### src/rtl/counter_pkg.sv
// Shared constants for the 4-bit mode counter and its checkers:
// mode encodings, monitor FSM state encodings and the default data width.
package counter_pkg;

    localparam int unsigned COUNTER_WIDTH = 4;

    localparam logic [1:0] MODE_UP3  = 2'b00;
    localparam logic [1:0] MODE_DN1  = 2'b01;
    localparam logic [1:0] MODE_UP1  = 2'b10;
    localparam logic [1:0] MODE_LOAD = 2'b11;

    localparam logic [1:0] ST_IDLE   = 2'b00;
    localparam logic [1:0] ST_TRACK  = 2'b01;
    localparam logic [1:0] ST_RESYNC = 2'b10;

endpackage

### src/rtl/counter_model.sv
// Combinational next-value function of the mode counter: given the old count
// and the controls, returns the next {Q, rco, load}.
module counter_model
    import counter_pkg::*;
#(
    parameter int unsigned WIDTH = COUNTER_WIDTH
) (
    input  logic [WIDTH-1:0] old_Q,
    input  logic             enable,
    input  logic [1:0]       mode,
    input  logic [WIDTH-1:0] D,
    output logic [WIDTH-1:0] nQ,
    output logic             nrco,
    output logic             nload
);

    localparam logic [WIDTH:0] STEP1 = (WIDTH+1)'(1);
    localparam logic [WIDTH:0] STEP3 = (WIDTH+1)'(3);

    // Carry/borrow land in the extra top bit of the widened intermediate.
    logic [WIDTH:0] sum;

    always_comb begin
        sum   = '0;
        nQ    = old_Q;
        nrco  = 1'b0;
        nload = 1'b0;
        if (enable) begin
            case (mode)
                MODE_UP3: begin
                    sum  = {1'b0, old_Q} + STEP3;
                    nQ   = sum[WIDTH-1:0];
                    nrco = sum[WIDTH];
                end
                MODE_DN1: begin
                    sum  = {1'b0, old_Q} - STEP1;
                    nQ   = sum[WIDTH-1:0];
                    nrco = sum[WIDTH];
                end
                MODE_UP1: begin
                    sum  = {1'b0, old_Q} + STEP1;
                    nQ   = sum[WIDTH-1:0];
                    nrco = sum[WIDTH];
                end
                default: begin
                    nQ    = D;
                    nload = 1'b1;
                end
            endcase
        end
    end

endmodule

### src/rtl/counter_monitor.sv
// Cycle-accurate checker for the mode counter: tracks a private model and flags
// Q/rco/load mismatches. Optional realignment after a mismatch: COUNTER_MONITOR_RESYNC_EN.
module counter_monitor
    import counter_pkg::*;
#(
    parameter int unsigned WIDTH = COUNTER_WIDTH,
    parameter int unsigned ERR_W = 8
) (
    input  logic             clk,
    input  logic             reset,
    input  logic             enable,
    input  logic [1:0]       mode,
    input  logic [WIDTH-1:0] D,
    input  logic [WIDTH-1:0] Q,
    input  logic             rco,
    input  logic             load,
    output logic             tracking,
    output logic [WIDTH-1:0] exp_Q,
    output logic             err,
    output logic             err_sticky,
    output logic [ERR_W-1:0] err_count
);

    logic [1:0]       state;
    logic             exp_rco;
    logic             exp_load;
    logic [WIDTH-1:0] base_q;
    logic [WIDTH-1:0] n_q;
    logic             n_rco;
    logic             n_load;
    logic             mismatch;

    assign tracking = (state == ST_TRACK);

    always_comb begin
        base_q = exp_Q;
`ifdef COUNTER_MONITOR_RESYNC_EN
        // Realign to what the counter actually shows after a reported fault.
        if (state == ST_RESYNC) base_q = Q;
`endif
        mismatch = (state == ST_TRACK) &&
                   ({Q, rco, load} != {exp_Q, exp_rco, exp_load});
    end

    counter_model #(.WIDTH(WIDTH)) u_model (
        .old_Q  (base_q),
        .enable (enable),
        .mode   (mode),
        .D      (D),
        .nQ     (n_q),
        .nrco   (n_rco),
        .nload  (n_load)
    );

    always_ff @(posedge clk or posedge reset) begin
        if (reset) begin
            state      <= ST_IDLE;
            exp_Q      <= '0;
            exp_rco    <= 1'b0;
            exp_load   <= 1'b0;
            err        <= 1'b0;
            err_sticky <= 1'b0;
            err_count  <= '0;
        end else begin
            exp_Q    <= n_q;
            exp_rco  <= n_rco;
            exp_load <= n_load;
            err      <= mismatch;
            if (mismatch) err_sticky <= 1'b1;
            if (mismatch && (err_count != '1)) err_count <= err_count + ERR_W'(1);
            case (state)
                ST_IDLE:   state <= ST_TRACK;
                ST_TRACK: begin
`ifdef COUNTER_MONITOR_RESYNC_EN
                    if (mismatch) state <= ST_RESYNC;
`endif
                end
                ST_RESYNC: state <= ST_TRACK;
                default:   state <= ST_IDLE;
            endcase
        end
    end

endmodule
### config.mk
export PLATFORM = asap7
export DESIGN_NAME = counter_monitor
export DESIGN_NICKNAME = d
export VERILOG_FILES = /design/src/rtl/counter_pkg.sv /design/src/rtl/counter_model.sv /design/src/rtl/counter_monitor.sv
export SDC_FILE = /design/constraint.sdc
export NUM_CORES = 1
export LEC_CHECK = 0
export BUFFER_PORTS_ARGS = -buffer_cell BUFx2_ASAP7_75t_R
export CAP_MARGIN = 20
export CORE_MARGIN = 1
export CORE_UTILIZATION = 40
export CORNER = TC
export CTS_CLUSTER_SIZE = 14
export DETAILED_ROUTE_END_ITERATION = 7
export SYNTH_ARGS = -nofsm -noshare
export SYNTH_HDL_FRONTEND = slang
export SYNTH_SLANG_ARGS = --single-unit
### constraint.sdc
# times in ps, capacitances in fF
create_clock -name clk -period 340 [get_ports clk]
set_input_delay 17 -clock clk [delete_from_list [all_inputs] [get_ports clk]]
set_output_delay 17 -clock clk [all_outputs]
set_load 5 [all_outputs]
Word-level counts from Yosys, hierarchy flattened

Cells that the tools add are included.

Register bits after elaboration: 18
Input port bits: 15
Output and inout bits: 15
Logic and storage cells: 29

Add/sub/neg operators: 4
Eq/ne operators: 6
Mux-type cells: 6
Reductions and logical operators: 6

Operators with widths:

| kind                                              | count |
|---|---|
| case mux 4 bit (3 select lines)                   | 1 |
| adder 8 x 1 -> 8 bit (second input constant)      | 1 |
| != test 8 bit (second input constant)             | 1 |
| != test 6 bit                                     | 1 |
| adder 4 x 1 -> 5 bit (second input constant)      | 1 |
| adder 4 x 2 -> 5 bit (second input constant)      | 1 |
| subtractor 4 x 1 -> 5 bit (second input constant) | 1 |
| == test 2 x 1 -> 1 bit (second input constant)    | 2 |
| == test 2 bit (second input constant)             | 2 |
| logical NOT 2 bit                                 | 2 |
| case mux 2 bit (2 select lines)                   | 1 |
| two-way mux 1 bit                                 | 3 |
| case mux 1 bit (3 select lines)                   | 1 |
| OR reduction 3 bit                                | 1 |
| logical AND 1 bit                                 | 2 |
| OR reduction 2 bit                                | 1 |

Longest topological paths before layout

Gate-level depths: netlist of the first run.

Depth in word-level cells: 4
Depth in mapped cells: 7
Gate-level depth less buffers: 5

Hierarchy

From an unflattened synthesis of the first run, not the netlist that was laid out.

Cells, all modules: 118
Area total of the unflattened synthesis: 16.388 um^2

Modules (own cells, without submodules):

| module          | times used | cells an instance | area each (um^2) | sequential area each (um^2) |
|---|---|---|---|---|
| counter_monitor | 1          | 68                | 11.241           | 6.444 |
| counter_model   | 1          | 50                | 5.147            | 0.000 |

Worst setup path after synthesis of the first run

Ideal clock, no wire load.

Kind: reg-to-reg
Start point: register err_count[2]
End point: register err_count[5]
Setup time: 28.3 ps
Arrival time: 232.5 ps
Data required time: 311.7 ps
Slack: 79.2 ps
Cell stages (with the launch flop): 6
Path buffers: 0
Clock period less this slack: 260.8 ps
Path through: DFFASRHQNx1 > OR4x1 > OR4x1 > OR2x6 > AND4x2 > XNOR2x1

Longest elaborated chain between the ends: 2
Elaborated cells between the ends (all ways): 3
Those cells by class: 1 x add/sub; 1 x eq/ne; 1 x reduce/logical

RTL lines:

| item                                                                         | line                  | text |
|---|---|---|
| from (decl)                                                                  | counter_monitor.sv:21 | `output logic [ERR_W-1:0] err_count` |
| from (signal assigned)                                                       | counter_monitor.sv:70 | `if (mismatch && (err_count != '1)) err_count <= err_count + ERR_W'(1);` |
| parallel branches: the longest is 2 deep, another holds adder 8 x 1 -> 8 bit | -                     |  |

Several ways; the timed one is not identified.
A chain may end at the register's enable or synchronous reset.

Worst setup path in the final report of the first run

Start point: register exp_Q[3]
End point: register err_count[5]

Longest elaborated chain between the ends: 3

RTL lines:

| item                   | line                  | text |
|---|---|---|
| from (decl)            | counter_monitor.sv:18 | `output logic [WIDTH-1:0] exp_Q,` |
| from (signal assigned) | counter_monitor.sv:65 | `exp_Q <= n_q;` |
| != test 6 bit          | counter_monitor.sv:42 | `({Q, rco, load} != {exp_Q, exp_rco, exp_load});` |
| logical AND 1 bit      | counter_monitor.sv:41 | `mismatch = (state == ST_TRACK) &&` |
| logical AND 1 bit      | counter_monitor.sv:70 |  |

Every way passes these cells.

==> metrics.txt, run 1 <==
worst-case hold slack 2.60 ps; Final Skew 3.96 ps; Initial Util 41.5%; die height 8.38 microns; Resize count post-CTS 0; overall via count from detail_route 1,143; dpl ws 70.5 ps; CTS clock-pin slew for the worst setup and hold paths 30 ps; Wirelength per Cell 1.42 microns; Worst Tran Pin Value 143 ps; # fillers 228; Max IR drop VDD 3450 uV; Seq cells post-synth 17; area delta synth->final 24.3%; post-DP HPWL 246 microns; Setup WS post-layout 68.7 ps; CP max FO 10; Worst EP required 365 ps; first-pass GRT wire length 502 microns; Num Clock Sinks 17; I/O pin cnt 30; final net count 181; IO Port Bufs 29; final cell count without fillers 211; ys flop type DFFASRHQNx1; setup TNS 0 ps; antenna cells 0; CTS Hold Bufs 2; vias in the first global route 1,213; Mapped Avg Cell Area 0.138 sq um; RSZ-0062 raised after global routing no; FP Rows 23; Post CTS Setup Buffer Count 0; initial DRC count 23; most common cell after layout, fill and taps aside BUFx2; post-route ant nets 0; WP data arrival 297 ps; FFs w/ async S/R, synth 100%; wire length on M3 164 microns; Yosys Warn Count 1; root buffer cell BUFx2; Period minus WS final 271 ps; M2 WL 96 microns; sequential area share after synthesis 39.5%; max frequency 3690 MHz; Tot GR Track Use 5.71%; Cell variety after synth 32; pwr/cell area 13,500 nW/um^2; multi-input combinational cell area 7.83 sq um; Vias/cell 5.42; drt first pass iters 2; clock latency at the later pin of the worst-skew pair 44 ps; wire length on M4 20 microns; drt drc 0; # setup viols final 0; Detailed Route WL 299 microns; outcome finished, final reports clean; CTS Buffer Depth 2; Fin. Hold Viols 0; Die X-Extent 8.38 microns; Inst Count DP 205; Hold WC Path Type primary input to async pin; fin. max-slew vios 0; Startpoint Class register; largest net degree at the start of global routing 18; Crit Path Category register to register; reg-to-reg setup timing slack 69 ps; H-tree levels 1; core footprint 39.2 sq um; placed cell area 19.8 sq um; CP Capture Type register; most frequent cells in the layout 35 x BUFx2, 20 x INVx1, 18 x TIEHIx1; area of the die 70.3 sq um; GPL Wtd Cong 0.479; register area 6.44 sq um; grt total ovfl 0; leakage power 13.1 nW; relative slew slack 55.2%; fraction of layout cells with a size suffix above 1 38.8%; Tcrit/Tclk final 79.8%; CTS tree built; Gate Count Post-Synth 118; number of max-cap violations 0; final instance area 20.3 sq um; Post-Syn Area 16.3 sq um; Num CTS Buffers 3
through the flow:
| step | util [%] | power (W) |
|---|---|---|
| 4_1_cts | 51.7 | 0.000276 |
| 5_1_grt | 51.7 | 0.000285 |
| 3_5_place_dp | 50.5 | 0.000246 |
| 2_1_floorplan | - | 0.000219 |
| 6_report | 51.7 | 0.000274 |
| 3_3_place_gp | 50.5 | 0.000245 |
area by class of cell:
| class | count | area share [%] |
|---|---|---|
| multi-input combinational | 69 | 38.6 |
| sequential | 17 | 31.8 |
| tie | 18 | 3.88 |
| clock buffer | 4 | 1.44 |
| timing repair buffer | 34 | 12.4 |
| tap | 46 | 6.62 |
| inverter | 23 | 5.18 |
flip-flops by register name, indices dropped and copies added, names as in the netlist:
name	cells
exp_Q	4
exp_load	1
exp_rco	1
state	1
err_sticky	1
err_count	8
err	1
final timing paths:
| check | from | to | depth (start not counted) |
|---|---|---|---|
| min reg2reg | err_count[7]$_DFFE_PP0P_ | err_count[7]$_DFFE_PP0P_ | 1 |
| max | exp_Q[3]$_DFFE_PP0P_ | err_count[5]$_DFFE_PP0P_ | 5 |
| min | reset | err_count[2]$_DFFE_PP0P_ | 2 |
| max in group asynchronous | reset | err$_DFF_PP0_ | 2 |
| max reg2reg | exp_Q[3]$_DFFE_PP0P_ | err_count[5]$_DFFE_PP0P_ | 5 |
| min in group clk | mode[0] | exp_rco$_DFF_PP0_ | 3 |
power by group:
part           leakage, nW  internal (W)  switching [W]  total (W)
Clock                0.273     0.0000120      0.0000181  0.0000302
Sequential            3.06     0.0000772      0.0000200  0.0000973
Combinational         9.72     0.0000644      0.0000823   0.000147
worst max-delay path: stages, from the launching register on:
cell and delay [ps]:
DFFASRHQNx1 92, XOR2x2 43, NAND2x1 10, OA21x2 37
AND4x2 46, XNOR2x1 23
kinds of logic (layout without fill, tap and decap cells):
logic type	Yosys count	after routing	synth area share [%]
compound gates	24	24	16.4
xor+xnor	11	11	11.4
fa+ha+maj	1	1	0.805
buf+inv	31	61	12.2
flops	17	17	39.5
other cells	1	18	0.268
simple gates	33	33	19.5
metal layers:
| metal | share of wire, % | global-route usage, % |
|---|---|---|
| M7 | 0 | 0 |
| M6 | 0 | 0 |
| M5 | 6.0 | 2.71 |
| M4 | 6.7 | 1.62 |
| M3 | 55 | 13.6 |
| M2 | 32 | 9.79 |
synth_stat cells, types with 3 or more instances:
library cell	number	area (sq um)
AOI21x1	5	0.583
AND3x1	7	0.612
AND4x2	3	0.350
OAI21x1	3	0.350
XNOR2x1	6	1.05
INVx2	3	0.175
NOR2x1	5	0.437
AO21x1	6	0.525
OR3x1	5	0.437
BUFx4f	3	0.350
INVx1	20	0.875
OA21x2	6	0.612
OR4x1	4	0.408
XNOR2x2	3	0.481
DFFASRHQNx1	17	6.44
(Power assumes the default switching activity.)
==> run 2, diff against run 1 <==
--- a/config.mk
+++ b/config.mk
@@ -12,6 +12,7 @@
 export CORNER = TC
 export CTS_CLUSTER_SIZE = 14
 export DETAILED_ROUTE_END_ITERATION = 7
+export PLACE_DENSITY = 0.66
 export SYNTH_ARGS = -nofsm -noshare
 export SYNTH_HDL_FRONTEND = slang
 export SYNTH_SLANG_ARGS = --single-unit
==> constraint.sdc (replaced) <==
# times in ps, capacitances in fF
create_clock -name clk -period 230 [get_ports clk]
set_input_delay 11.5 -clock clk [delete_from_list [all_inputs] [get_ports clk]]
set_output_delay 11.5 -clock clk [all_outputs]
set_load 5 [all_outputs]
==> metrics.txt, run 2 (synthesis results as in run 1) <==
outcome finished with violations; failing checks setup timing; grt total ovfl 0; root buffer cell BUFx2; Bufs and invs on worst path 2; vias in the first global route 1,254; final net count 205; CTS Buffer Depth 2; final cell count without fillers 235; clock latency at the later pin of the worst-skew pair 43 ps; Crit path max-delay family flip-flops; drt drc 0; antenna cells 0; dpl ws -12.2 ps; Final Util 57.9%; max frequency 4110 MHz; Hold WC Path Type primary input to register; Worst EP required 270 ps; post-DP HPWL 241 microns; Wirelength per Cell 1.28 microns; Inst Count DP 222; Fin. Hold Viols 0; Final Skew 3.42 ps; fin. max-slew vios 0; Detailed Route WL 301 microns; Num Clock Sinks 17; max reg flops 8; Crit Path Category register to register; most frequent CP cell AO21x1; critical-path cell list BUFx3 -> BUFx6f -> OR3x1 -> AND3x1 -> AO21x1 -> AO21x1 -> AO22x2; leakage power 16.5 nW; CTS clock-pin slew for the worst setup and hold paths 28 ps; CP max FO 4; FP Rows 23; core footprint 39.2 sq um; overall via count from detail_route 1,221; setup TNS -40.7 ps; Initial Util 41.5%; drt first pass iters 2; relative slew slack 56.4%; number of max-cap violations 0; Tcrit/Tclk final 106%; most common cell after layout, fill and taps aside BUFx2; GPL Wtd Cong 0.521; pwr/cell area 20,300 nW/um^2; largest net degree at the start of global routing 18; H-tree levels 1; post-route ant nets 0; # setup viols final 8; die height 8.38 microns; Tot GR Track Use 5.75%; CTS tree built; CP peak stage delay 73 ps; Num CTS Buffers 3; I/O pin cnt 30; placed cell area 21.4 sq um; RSZ-0062 raised after global routing yes; area of the die 70.3 sq um; Setup WS post-layout -13.6 ps; IO Port Bufs 29; Startpoint Class register; Regs by FF count err_count x8, exp_Q x4; first-pass GRT wire length 511 microns; Vias/cell 5.20; initial DRC count 6; critical path's slowest cell DFFASRHQNx1; Max IR drop VDD 6160 uV; Worst Tran Pin Value 140 ps; WP data arrival 284 ps; # fillers 225; Die X-Extent 8.38 microns; area delta synth->final 39.4%; fraction of layout cells with a size suffix above 1 47.6%; final instance area 22.7 sq um; CP Capture Type register; Period minus WS final 244 ps; Top reg by flops err_count; most frequent cells in the layout 35 x BUFx2, 22 x BUFx3, 19 x INVx1
run 2: area by class of cell:
class | instances | area, sq um | area share, %
tie | 18 | 0.787 | 3.46
inverter | 23 | 1.09 | 4.81
multi-input combinational | 70 | 8.00 | 35.2
tap | 46 | 1.34 | 5.90
sequential | 17 | 6.44 | 28.4
clock buffer | 4 | 0.292 | 1.28
timing repair buffer | 57 | 4.77 | 21.0
run 2: per-layer routing:
| layer | routed length [microns] | GRT usage (%) | vias to the layer above | share of wire (%) |
|---|---|---|---|---|
| M7 | 0 | 0 | - | 0 |
| M6 | 0 | 0 | 0 | 0 |
| M5 | 16 | 2.71 | 0 | 5.3 |
| M4 | 33 | 2.04 | 14 | 11 |
| M3 | 152 | 12.5 | 70 | 50 |
| M2 | 98 | 10.8 | 632 | 33 |
| M1 | - | - | 505 | - |
run 2: report_power, final:
| group | leakage, nW | total, W | internal, W | switching, W |
|---|---|---|---|---|
| logic | 13.2 | 0.000288 | 0.000142 | 0.000147 |
| clock network | 0.273 | 0.0000432 | 0.0000177 | 0.0000255 |
| registers | 3.06 | 0.000131 | 0.000114 | 0.0000169 |
| total | 16.5 | 0.000463 | 0.000274 | 0.000189 |
run 2: worst paths after layout:
kind	end	cells past startpoint	startpoint	slack, ps
worst max-delay path	exp_Q[2]$_DFFE_PP0P_	7	exp_Q[1]$_DFFE_PP0P_	-14
worst min-delay path	exp_rco$_DFF_PP0_	3	mode[0]	7
worst max register to register	exp_Q[2]$_DFFE_PP0P_	7	exp_Q[1]$_DFFE_PP0P_	-14
worst min register to register	err_count[7]$_DFFE_PP0P_	1	err_count[7]$_DFFE_PP0P_	59
max in group asynchronous	err$_DFF_PP0_	3	reset	189
min in group asynchronous	err_count[2]$_DFFE_PP0P_	3	reset	14
run 2: stage by stage:
| step | power [W] | hold slack [ps] |
|---|---|---|
| floorplan | 0.000325 | 24.7 |
| global placement | 0.000399 | 44.3 |
| detailed placement | 0.000402 | 44.4 |
| CTS | 0.000459 | 6.08 |
| global route | 0.000479 | 6.51 |
| finish | 0.000463 | 6.61 |
run 2: tightest hold or removal path, delay by kind of cell:
kind	cells	cell delay [ps]
AND/OR/NAND/NOR	1	23
AO/OA/AOI/OAI	1	9
buffers and inverters	1	24
run 2: timing repair:
item | CTS | global route
pin swaps | 8 | 9
gates resized for setup | 1 | 5
setup endpoints to repair | 9 | 11
hold buffers | 3 | 0
endpoints found under the hold margin | 20 | 0
cloned | 1 | 0
setup buffers | 4 | 1
==> run 3, diff against run 2 <==
==> constraint.sdc (replaced) <==
# times in ps, capacitances in fF
create_clock -name clk -period 230 [get_ports clk]
set_input_delay 11.5 -clock clk [delete_from_list [all_inputs] [get_ports clk]]
set_output_delay 11.5 -clock clk [all_outputs]
set_load 10 [all_outputs]
==> metrics.txt, run 3 (synthesis results as in run 1) <==
outcome finished with violations; failing checks setup timing; critical-path cell list XNOR2x1 -> OR4x1 -> OA21x2 -> BUFx6f -> INVx4 -> OA21x2; Top reg by flops err_count; Fin. Hold Viols 0; initial DRC count 23; CTS Buffer Depth 2; Detailed Route WL 313 microns; Final Skew 3.66 ps; CP max FO 6; Tcrit/Tclk final 103%; fin. max-slew vios 0; CTS clock-pin slew for the worst setup and hold paths 30 ps; Period minus WS final 238 ps; CTS tree built; core footprint 39.2 sq um; fraction of layout cells with a size suffix above 1 48.7%; clock latency at the later pin of the worst-skew pair 45 ps; RR Startpoint exp_Q[0]$_DFFE_PP0P_; Wirelength per Cell 1.34 microns; dpl ws -11.2 ps; root buffer cell BUFx2; post-route ant nets 0; drt first pass iters 2; FP Rows 23; Setup crit end err_count[6]$_DFFE_PP0P_; most frequent cells in the layout 33 x BUFx2, 21 x BUFx3, 18 x TIEHIx1; most common cell after layout, fill and taps aside BUFx2; max reg flops 8; I/O pin cnt 30; area delta synth->final 39.6%; Inst Count DP 222; RSZ-0062 raised after global routing yes; Max IR drop VDD 7000 uV; FF-to-FF End err_count[6]$_DFFE_PP0P_; critical path's slowest cell DFFASRHQNx1; CP Capture Type register; die height 8.38 microns; grt total ovfl 0; leakage power 16.7 nW; Worst Tran Pin Value 144 ps; final net count 203; area of the die 70.3 sq um; pwr/cell area 22,700 nW/um^2; power after layout 0.000516 W; antenna cells 0; Tot GR Track Use 5.98%; Num CTS Buffers 3; overall via count from detail_route 1,248; Die X-Extent 8.38 microns; Hold WC Path Type primary input to register; setup TNS -27.8 ps; IO Port Bufs 29; vias in the first global route 1,272; most frequent CP cell OA21x2; post-DP HPWL 256 microns; first-pass GRT wire length 526 microns; Regs by FF count err_count x8, exp_Q x4; Setup WS post-layout -7.74 ps; Startpoint Class register; Worst EP required 259 ps; # setup viols final 8; Crit Path Category register to register; Worst Setup SP exp_Q[0]$_DFFE_PP0P_; relative slew slack 55.0%; max frequency 4210 MHz; H-tree levels 1; # fillers 209; worst-case hold slack 7.22 ps; drt drc 0; number of max-cap violations 0; reg-to-reg setup timing slack -8 ps; final cell count without fillers 233; CP peak stage delay 72 ps; Num Clock Sinks 17; Initial Util 41.5%; GPL Wtd Cong 0.508; R2R depth 6; WP data arrival 267 ps; largest net degree at the start of global routing 18; Vias/cell 5.36
## run 3: cell count changes in the layout (fill, tap and decap cells not counted), sizes merged
| cell | previous run | this run |
|---|---|---|
| BUF | 61 | 60 |
| OA21 | 7 | 6 |
## run 3: worst max-delay path, delay by kind of cell, from the launching register on
family	cells	cell delay, ps
DFF	1	72
buffers and inverters	2	32
xor gates and xnor gates	1	27
AOI/OAI and AO/OA	2	53
and+or+nand+nor	1	36
## run 3: worst min path at each step
| stage | start | end | slack, ps | cells past startpoint |
|---|---|---|---|---|
| 3_3_place_gp | enable | exp_load$_DFF_PP0_ | 45 | 2 |
| 5_1_grt | mode[1] | exp_Q[2]$_DFFE_PP0P_ | 6 | 3 |
| 3_5_place_dp | enable | exp_load$_DFF_PP0_ | 44 | 2 |
| 6_report | mode[1] | exp_Q[2]$_DFFE_PP0P_ | 7 | 3 |
| 2_1_floorplan | reset | err$_DFF_PP0_ | 25 | 1 |
| 4_1_cts | mode[0] | exp_rco$_DFF_PP0_ | 5 | 3 |
## run 3: final cells by class
| type | count | area [sq um] | area share [%] |
|---|---|---|---|
| Sequential cell | 17 | 6.44 | 28.3 |
| Tie cell | 18 | 0.787 | 3.46 |
| Timing Repair Buffer | 56 | 4.80 | 21.1 |
| Inverter | 23 | 1.15 | 5.06 |
| Multi-Input combinational cell | 69 | 7.95 | 34.9 |
| Tap cell | 46 | 1.34 | 5.89 |
| Clock buffer | 4 | 0.292 | 1.28 |
## run 3: what timing repair did
action                                 4_1_cts  5_1_grt
gates resized for setup                      5        8
setup buffers                                3        1
pin swaps                                    8        7
endpoints found under the hold margin       20        0
setup endpoints to repair                   12       13
hold buffers                                 3        0
## run 3: through the flow
stage	area [sq um]	util [%]
6_report	22.8	58.0
5_1_grt	22.8	58.0
4_1_cts	22.4	57.2
3_5_place_dp	21.5	54.8
3_3_place_gp	21.5	54.8
2_1_floorplan	17.1	-
## run 3: report_power, final
part / internal, W / switching (W) / total [W]
Combinational: 0.000143 / 0.000196 / 0.000339
Clock: 0.0000178 / 0.0000275 / 0.0000452
Sequential: 0.000114 / 0.0000177 / 0.000132
## run 3: layer usage
layer | routed length [microns] | GRT usage [%] | up-vias
M1 | - | - | 499
M2 | 105 | 10.9 | 678
M3 | 164 | 13.4 | 56
M4 | 25 | 1.80 | 15
M5 | 17 | 3.09 | 0
M6 | 0 | 0 | 0
M7 | 0 | 0 | -
